--- config.mk ---
export PLATFORM = ihp-sg13g2
export DESIGN_NAME = voq_scheduler
export DESIGN_NICKNAME = d
export VERILOG_FILES = /design/src/rtl/voq_scheduler_pkg.sv /design/src/rtl/voq_scheduler_rr_select.sv /design/src/rtl/voq_scheduler.sv
export SDC_FILE = /design/constraint.sdc
export NUM_CORES = 1
export LEC_CHECK = 0
export ABC_AREA = 1
export BUFFER_PORTS_ARGS = -buffer_cell sg13g2_buf_1
export CORE_MARGIN = 24
export CORE_UTILIZATION = 56
export DETAILED_ROUTE_END_ITERATION = 7
export GPL_TIMING_DRIVEN = 0
export PLACE_DENSITY = 0.9
export SLEW_MARGIN = 10
export SYNTH_ARGS = -nofsm -noshare
export SYNTH_HDL_FRONTEND = slang
export SYNTH_SLANG_ARGS = --single-unit
--- constraint.sdc ---
create_clock -name clk -period 1.1 [get_ports clk]
set_input_delay 0.055 -clock clk [delete_from_list [all_inputs] [get_ports clk]]
set_output_delay 0.055 -clock clk [all_outputs]
set_load 0.01 [all_outputs]
--- src/rtl/voq_scheduler_pkg.sv ---
// Switch-wide scheduler definitions: VOQ count, VOQ index type and scheduler state encoding.
package voq_scheduler_pkg;
  localparam int NUM_VOQ = 4;
  localparam int VOQ_W   = 2;

  typedef logic [VOQ_W-1:0] voq_idx_t;

  typedef enum logic [1:0] {
    ST_IDLE,
    ST_PICK,
    ST_ISSUE,
    ST_WAIT
  } sched_state_t;
endpackage

--- src/rtl/voq_scheduler_rr_select.sv ---
// Combinational round-robin finder: first set bit of req scanning upward from start, wrapping.
module rr_select
  import voq_scheduler_pkg::*;
(
  input  logic [NUM_VOQ-1:0] req,
  input  voq_idx_t           start,
  output logic               none_set,
  output voq_idx_t           idx
);
  logic [NUM_VOQ-1:0] rot;

  always_comb begin
    // rot[k] holds request (start + k) mod NUM_VOQ
    rot      = NUM_VOQ'({req, req} >> start);
    none_set = (req == '0);
    idx      = start;
    for (int k = NUM_VOQ - 1; k >= 0; k--) begin
      if (rot[k]) idx = start + voq_idx_t'(k);
    end
  end
endmodule

--- src/rtl/voq_scheduler.sv ---
// Per-ingress VOQ scheduler: occupancy counters, round-robin pick and dequeue handshake FSM.
// Optional VOQ_SCHED_STATS_EN adds saturating per-VOQ grant counters on port grant_cnt.
module voq_scheduler #(
  parameter int NUM_VOQ = voq_scheduler_pkg::NUM_VOQ,
  parameter int CNT_W   = 8
) (
  input  logic               clk,
  input  logic               reset,
  input  logic               sched_start,
  input  logic               enq_valid,
  input  logic [1:0]         enq_voq,
  input  logic [NUM_VOQ-1:0] egress_ready,
  input  logic               deq_ready,
  input  logic               deq_done,
  output logic               deq_valid,
  output logic [1:0]         deq_voq,
  output logic [NUM_VOQ-1:0] voq_empty,
  output logic               busy,
  output logic               overflow
`ifdef VOQ_SCHED_STATS_EN
  ,
  output logic [NUM_VOQ-1:0][15:0] grant_cnt
`endif
);
  import voq_scheduler_pkg::*;

  sched_state_t       state_reg;
  voq_idx_t           rr_ptr_reg;
  logic [NUM_VOQ-1:0] eligible;
  logic [NUM_VOQ-1:0] full_hit;
  logic               accept;
  logic               none_set;
  voq_idx_t           pick_idx;

  assign accept   = deq_valid & deq_ready;
  assign eligible = ~voq_empty & egress_ready;

  genvar gi;
  generate
    for (gi = 0; gi < NUM_VOQ; gi++) begin : g_voq
      logic [CNT_W-1:0] count_reg;
      logic             enq_hit;
      logic             acc_hit;

      assign enq_hit = enq_valid && (enq_voq == voq_idx_t'(gi));
      assign acc_hit = accept && (deq_voq == voq_idx_t'(gi));

      // Simultaneous enqueue and accept cancel; a full counter drops the enqueue.
      always_ff @(posedge clk) begin
        if (reset) begin
          count_reg <= '0;
        end else if (enq_hit && !acc_hit) begin
          if (count_reg != '1) count_reg <= count_reg + 1'b1;
        end else if (acc_hit && !enq_hit) begin
          count_reg <= count_reg - 1'b1;
        end
      end

      assign voq_empty[gi] = (count_reg == '0);
      assign full_hit[gi]  = enq_hit && !acc_hit && (count_reg == '1);

`ifdef VOQ_SCHED_STATS_EN
      logic [15:0] grant_reg;
      always_ff @(posedge clk) begin
        if (reset) begin
          grant_reg <= '0;
        end else if (acc_hit && grant_reg != 16'hFFFF) begin
          grant_reg <= grant_reg + 16'd1;
        end
      end
      assign grant_cnt[gi] = grant_reg;
`endif
    end
  endgenerate

  always_ff @(posedge clk) begin
    if (reset) begin
      overflow <= 1'b0;
    end else if (|full_hit) begin
      overflow <= 1'b1;
    end
  end

  rr_select u_rr_select (
    .req      (eligible),
    .start    (rr_ptr_reg),
    .none_set (none_set),
    .idx      (pick_idx)
  );

  always_ff @(posedge clk) begin
    if (reset) begin
      state_reg  <= ST_IDLE;
      rr_ptr_reg <= '0;
      deq_valid  <= 1'b0;
      deq_voq    <= '0;
      busy       <= 1'b0;
    end else begin
      case (state_reg)
        ST_IDLE: begin
          if (sched_start) begin
            state_reg <= ST_PICK;
            busy      <= 1'b1;
          end
        end
        ST_PICK: begin
          if (none_set) begin
            state_reg <= ST_IDLE;
            busy      <= 1'b0;
          end else begin
            state_reg <= ST_ISSUE;
            deq_voq   <= pick_idx;
            deq_valid <= 1'b1;
          end
        end
        ST_ISSUE: begin
          if (deq_ready) begin
            state_reg  <= ST_WAIT;
            deq_valid  <= 1'b0;
            rr_ptr_reg <= deq_voq + 2'd1;
          end
        end
        ST_WAIT: begin
          if (deq_done) begin
            state_reg <= ST_IDLE;
            busy      <= 1'b0;
          end
        end
      endcase
    end
  end
endmodule

### Yosys cells after proc, flatten, opt, wreduce, memory -nomap -nowiden

Index checks and enable logic that the tools add are counted.

* eq/ne operators: 26
* shift operators: 1
* add/subtract/negate cells: 12
* mux-type cells: 28
* bitwise gates (word level): 4
* reductions and logical operators: 52

Operator list (number)
* two-way mux 8 bit: 12
* adder 8 x 1 -> 8 bit, second input constant: 4
* equality test 8 bit, second input constant: 4
* zero test 8 bit: 4
* != test 8 bit, second input constant: 4
* subtractor 8 x 1 -> 8 bit, second input constant: 4
* logical AND 1 bit: 20
* two-way mux 2 bit: 8
* equality test 2 bit, second input constant: 6
* != test 2 bit, second input constant: 6
* AND reduction 2 bit: 6
* nonzero test 2 bit: 5
* zero test 1 bit: 8
* case mux 2 bit (4 select lines): 1
* right shift 8 x 2 -> 4 bit: 1
* equality test 2 x 1 -> 1 bit, second input constant: 3
* zero test 2 bit: 3
* != test 2 x 1 -> 1 bit, second input constant: 3
* AND reduction 3 bit: 2
* two-way mux 1 bit: 5
* adder 2 x 1 -> 2 bit, second input constant: 2
* adder 2 bit, second input constant: 2
* bitwise AND 4 bit: 1
* zero test 4 bit: 1
* 8 further kinds: 8

* register bits after elaboration: 41
* bits of input ports: 12
* logic and storage cells: 133
* output and inout bits: 9

### Depth between registers and ports, before layout

* depth after elaboration: 8
* gate-level depth with buffers: 15

### Modules after synthesis

Synthesis repeated with hierarchy kept, for this count alone.

* cells, all modules: 456
* area total of the unflattened synthesis: 5771.6 sq um

Modules (own cells, without submodules)
* voq_scheduler: area each 5312.5 sq um, cells each 414, sequential area each 2008.5 sq um, instances 1
* rr_select: area each 459.0 sq um, cells each 42, sequential area each 0.0 sq um, instances 1

### Worst setup path after synthesis

OpenSTA, ideal clock, no wires.

* kind: reg-to-reg
* start: reg deq_voq[1]
* end: reg g_voq[3].count_reg[7]
* setup time: 0.119 ns
* arrival time: 1.152 ns
* slack: -0.171 ns
* path buffers: 1
* clock period less this slack: 1.271 ns
* required time: 0.981 ns
* stages on the path, launching flop included: 13
* cell sequence: dfrbpq_1 -> inv_2 -> nor3_2 -> nor2_2 -> buf_8 -> nor2_2 -> a21oi_2 -> o21ai_1 -> nand2_2 -> nand3_1 -> nand3_1 -> o21ai_1 -> nor2b_1

* longest elaborated chain between the ends: 6

RTL lines
* start, declared: RTL line voq_scheduler.sv:16 `output logic [1:0] deq_voq,`
* start signal, assigned: RTL line voq_scheduler.sv:112 `deq_voq <= pick_idx;`
* equality test 2 bit *: RTL line voq_scheduler.sv:46 `assign acc_hit = accept && (deq_voq == voq_idx_t'(gi));`
* logical AND 1 bit *: RTL line voq_scheduler.sv:46
* zero test 1 bit: RTL line voq_scheduler.sv:52 `end else if (enq_hit && !acc_hit) begin`
* logical AND 1 bit: RTL line voq_scheduler.sv:52
* != test 2 bit (no source line) or nonzero test 2 bit (tied branches)
* AND reduction 2 bit (no source line)
* end signal, assigned: RTL line voq_scheduler.sv:53 `if (count_reg != '1) count_reg <= count_reg + 1'b1;`
* end signal, assigned: RTL line voq_scheduler.sv:55 `count_reg <= count_reg - 1'b1;`
* end, declared: RTL line voq_scheduler.sv:41 `logic [CNT_W-1:0] count_reg;`

Mark *: on every way between the ends. The rest lies on a longest branch, timed or not.
A chain may end at the register's enable or synchronous reset.

### Worst setup path in the final report

* start: reg deq_voq[1]
* end: reg g_voq[1].count_reg[7]

* longest elaborated chain between the ends: 6

RTL lines (RTL line)
* equality test 2 x 1 -> 1 bit *: voq_scheduler.sv:46
* logical AND 1 bit *: voq_scheduler.sv:46
* zero test 1 bit: voq_scheduler.sv:52
* logical AND 1 bit: voq_scheduler.sv:52
* != test 2 x 1 -> 1 bit (no source line) or nonzero test 2 bit (tied branches)
* AND reduction 2 bit (no source line)
* end signal, assigned: voq_scheduler.sv:53
* end signal, assigned: voq_scheduler.sv:55
* end, declared: voq_scheduler.sv:41

Marked as above.

==> out/metrics.yaml <==
outcome: "finished with violations"
violations: "negative setup slack"
tap_cells: 0
clock-root-buffer: "buf_4"
yosysTopAreaCellShare_pct: 34.7
cts_buffer_depth: 2
post_drt_wl_per_cell_um: 28.3
worstHoldStart: "sched_start"
initial_core_util_pct: 58.1
syn_area_per_cell_um2: 13.1
grt_pass1_vias: 3510
rows: 26
worst-path-buf-inv: 4
arrival_ns: 1.67
finalCriticalPeriod_ns: 1.55
ios: 21
intPower_w: 0.00306
critPathMaxFanout: 6
finalClockSkew_ns: 0.0136
dr.pass1.iters: 5
hold_viol: 0
reg2reg_slack_ns: -0.45
post-route-util_pct: 80.0
critPathLaunch: "deq_voq[1]$_SDFFE_PP0P_"
insertion_delay_ns: 0.24
hpwl_um: 8320
r2r_cells: 15
pwr-share-comb_pct: 30.5
crit_type: "flop to flop"
p_sw_w: 0.00127
switching_share_pct: 29.3
nets: 625
critical-path-top-cell-by-count: "nand2_2"
crit_chain: "buf_8 -> nor3_2 -> nor2_2 -> buf_8 -> buf_16 -> buf_1 -> xnor2_1 -> a21oi_1 -> nand2_2 -> nand2_2 -> nand2_2 -> nand2_2 -> nand3_1 -> nand2_1 -> nor2_1"
grt_usage_pct: 9.27
die-width_um: 150
synth_comb_area_leader: "simple AND/OR/NAND/NOR gates"
synth_xor_xnor_area_share_pct: 9.79
grt_max_degree: 9
grt_pass1_wl_um: 23400
grt_busiest_layer: "Metal2"
worst_slack_ns: -0.448
yosys-top-cells-area: "dfrbpq_1, xnor2_1, o21ai_1, a21oi_1, nand2_1"
hold_path_class: "input pin to flop"
synth_largest_area_cell: "dfrbpq_1"
cts_tree: "built"
leakage_nw: 204
slew_violations: 0
io_buffers: 19
rsz0062_at_grt: "yes"
ir_worst_vdd_uv: 6390
synth_cell_types: 29
seq_area_frac_synth_pct: 34.7
critPathMaxStageDelay_ns: 0.22
min_period_over_period_pct: 141
power_frac_clock_pct: 17.6
htreeDepth: 3
slew_headroom_pct: 90.8
clk_pin_slew_ns: 0.06
metal4_usage_pct: 2.24
core_area_mm2: 0.00995
synthesis.area_mm2: 0.00578
numCtsBuffers: 9
fmax_mhz: 646
cts_hold_buf: 0
power_density_mw_per_mm2: 543
use_metal2_pct: 25.4
area_growth_pct: 37.6
rr_startpoint: "deq_voq[1]$_SDFFE_PP0P_"
metal3_usage_pct: 11.4
drv_fanout: 0
pwr-share-seq_pct: 51.9
worst_setup_path_end_kind: "flop"
dp.cells: 512
drtIter0Drc: 614
synthCells: 442
vias_per_cell: 6.63
die_h_um: 150
antenna_cells: 0
die_area_mm2: 0.0224
largest_register_ffs: 32
antenna_found_initial: 0
drt-total-wl_um: 17500
ys_ff_latch: 41
finalSetupViolations: 39
numClockSinks: 41
drv_cap: 0
vias: 4096
grt_overflow_total: 0
synthSimpleGateAreaFrac_pct: 28.3
ys_warn_count: 1
place.gp.congestion: 0.504
startpoint_type: "flop"
synth_compound_area_share_pct: 17.0
r2r_end: "g_voq[1].count_reg[7]$_SDFFE_PP0P_"
crit_slowest_cell: "dfrbpq_2"
worst_pin_slew_ns: 0.230
path_depth: 15
drc: 0
drive_gt1_share_pct: 29.9
final_antenna_net_count: 0
crit_required_ns: 1.22
layoutNonFillerInstCount: 618
synthMuxAreaShare_pct: 0
critPathTopFamily: "simple AND/OR/NAND/NOR gates"
critPathCapture: "g_voq[1].count_reg[7]$_SDFFE_PP0P_"
[worst register-to-register path, delay by kind of cell, from the launching register on]
| kind | cells | stage delay [ns] |
|---|---|---|
| simple gates | 9 | 0.68 |
| buf+inv | 4 | 0.32 |
| flops | 1 | 0.22 |
| compound gates | 1 | 0.11 |
| xor+xnor | 1 | 0.12 |
[worst min-delay path by stage]
stage	to	slack (ns)	cells past startpoint
floorplan	busy$_SDFFE_PP0P_	0.19	2
finish	busy$_SDFFE_PP0P_	0.03	3
global route	busy$_SDFFE_PP0P_	0.04	3
global placement	state_reg[0]$_SDFFE_PP0P_	0.27	3
CTS	busy$_SDFFE_PP0P_	0.04	3
detailed placement	busy$_SDFFE_PP0P_	0.28	3
[stage by stage]
step | total power (W) | hold WS, ns | instance area, µm² | setup WS [ns] | setup TNS, ns
2_1_floorplan | 0.00293 | 0.188 | 6170 | -0.128 | -0.899
5_1_grt | 0.00449 | 0.0370 | 7960 | -0.519 | -14.28
3_5_place_dp | 0.00313 | 0.279 | 6380 | -0.584 | -14.49
4_1_cts | 0.00406 | 0.0358 | 7650 | -0.264 | -5.20
6_report | 0.00432 | 0.0324 | 7960 | -0.448 | -11.17
3_3_place_gp | 0.00308 | 0.273 | 6310 | -0.235 | -4.79
[cell usage in the layout (no fill, tap or decap), types with 13 or more instances in the layout]
cell type	synthesis	routed
buf_1	8	97
o21ai_1	49	49
inv_1	43	41
tiehi	1	41
nand2_1	53	34
nand2_2	14	33
xnor2_1	32	32
a21oi_1	48	32
nor2_2	10	28
dfrbpq_1	41	26
nand3_1	24	24
a21oi_2	5	21
nor2_1	37	19
buf_4	6	16
buf_2	2	15
dfrbpq_2	0	15
buf_8	5	14
inv_2	9	13
[final cells by class]
type / instances / area [µm²]
plain buffers: 19 / 269
inverters: 52 / 356
fillers: 345 / 1990
tie cells: 41 / 298
multi-input cells: 327 / 3470
repair buffers: 122 / 1370
clock inverters: 7 / 38.1
clock buffers: 9 / 131
flip-flops and latches: 41 / 2040
[routing by layer]
metal   routed length [µm]  part of all wire (%)
Metal2                7770                    44
Metal3                6190                    35
Metal4                3510                    20
Metal5                  34                  0.19
[cells by family (layout without fill, tap and decap cells)]
family,count (synthesis),after routing
AO/OA/AOI/OAI,105,105
XOR/XNOR,39,39
buffers and inverters,73,209
flip-flops,41,41
other,1,41
AND/OR/NAND/NOR,183,183
[synthesized netlist by cell type]
master    number
inv_1         43
nor2_2        10
inv_2          9
xnor2_1       32
a21oi_1       48
nor4_1         5
nor4_2         1
nor2b_1       11
buf_8          5
nor3_2         5
or2_1          1
a21oi_2        5
nor2b_2        3
nand4_1        9
buf_2          2
nor3_1         5
and2_1         2
dfrbpq_1      41
a22oi_1        3
buf_1          8
xor2_1         7
nand3b_1       3
nand2_1       53
tiehi          1
o21ai_1       49
nand2_2       14
nor2_1        37
buf_4          6
nand3_1       24
[power by group through the flow]
stage	clock network, W	registers, W	logic (W)
4_1_cts	0.000713	0.00223	0.00111
6_report	0.000760	0.00224	0.00132
2_1_floorplan	0	0.00224	0.000688
5_1_grt	0.000818	0.00225	0.00142
3_5_place_dp	0	0.00226	0.000872
3_3_place_gp	0	0.00225	0.000825
[repair_timing]
item	in CTS	in global routing
setup buffers	82	22
resized for setup	95	36
hold endpoints to repair	0	0
setup endpoints to repair	36	39
pin swaps	58	36
(Power assumes the default switching activity.)
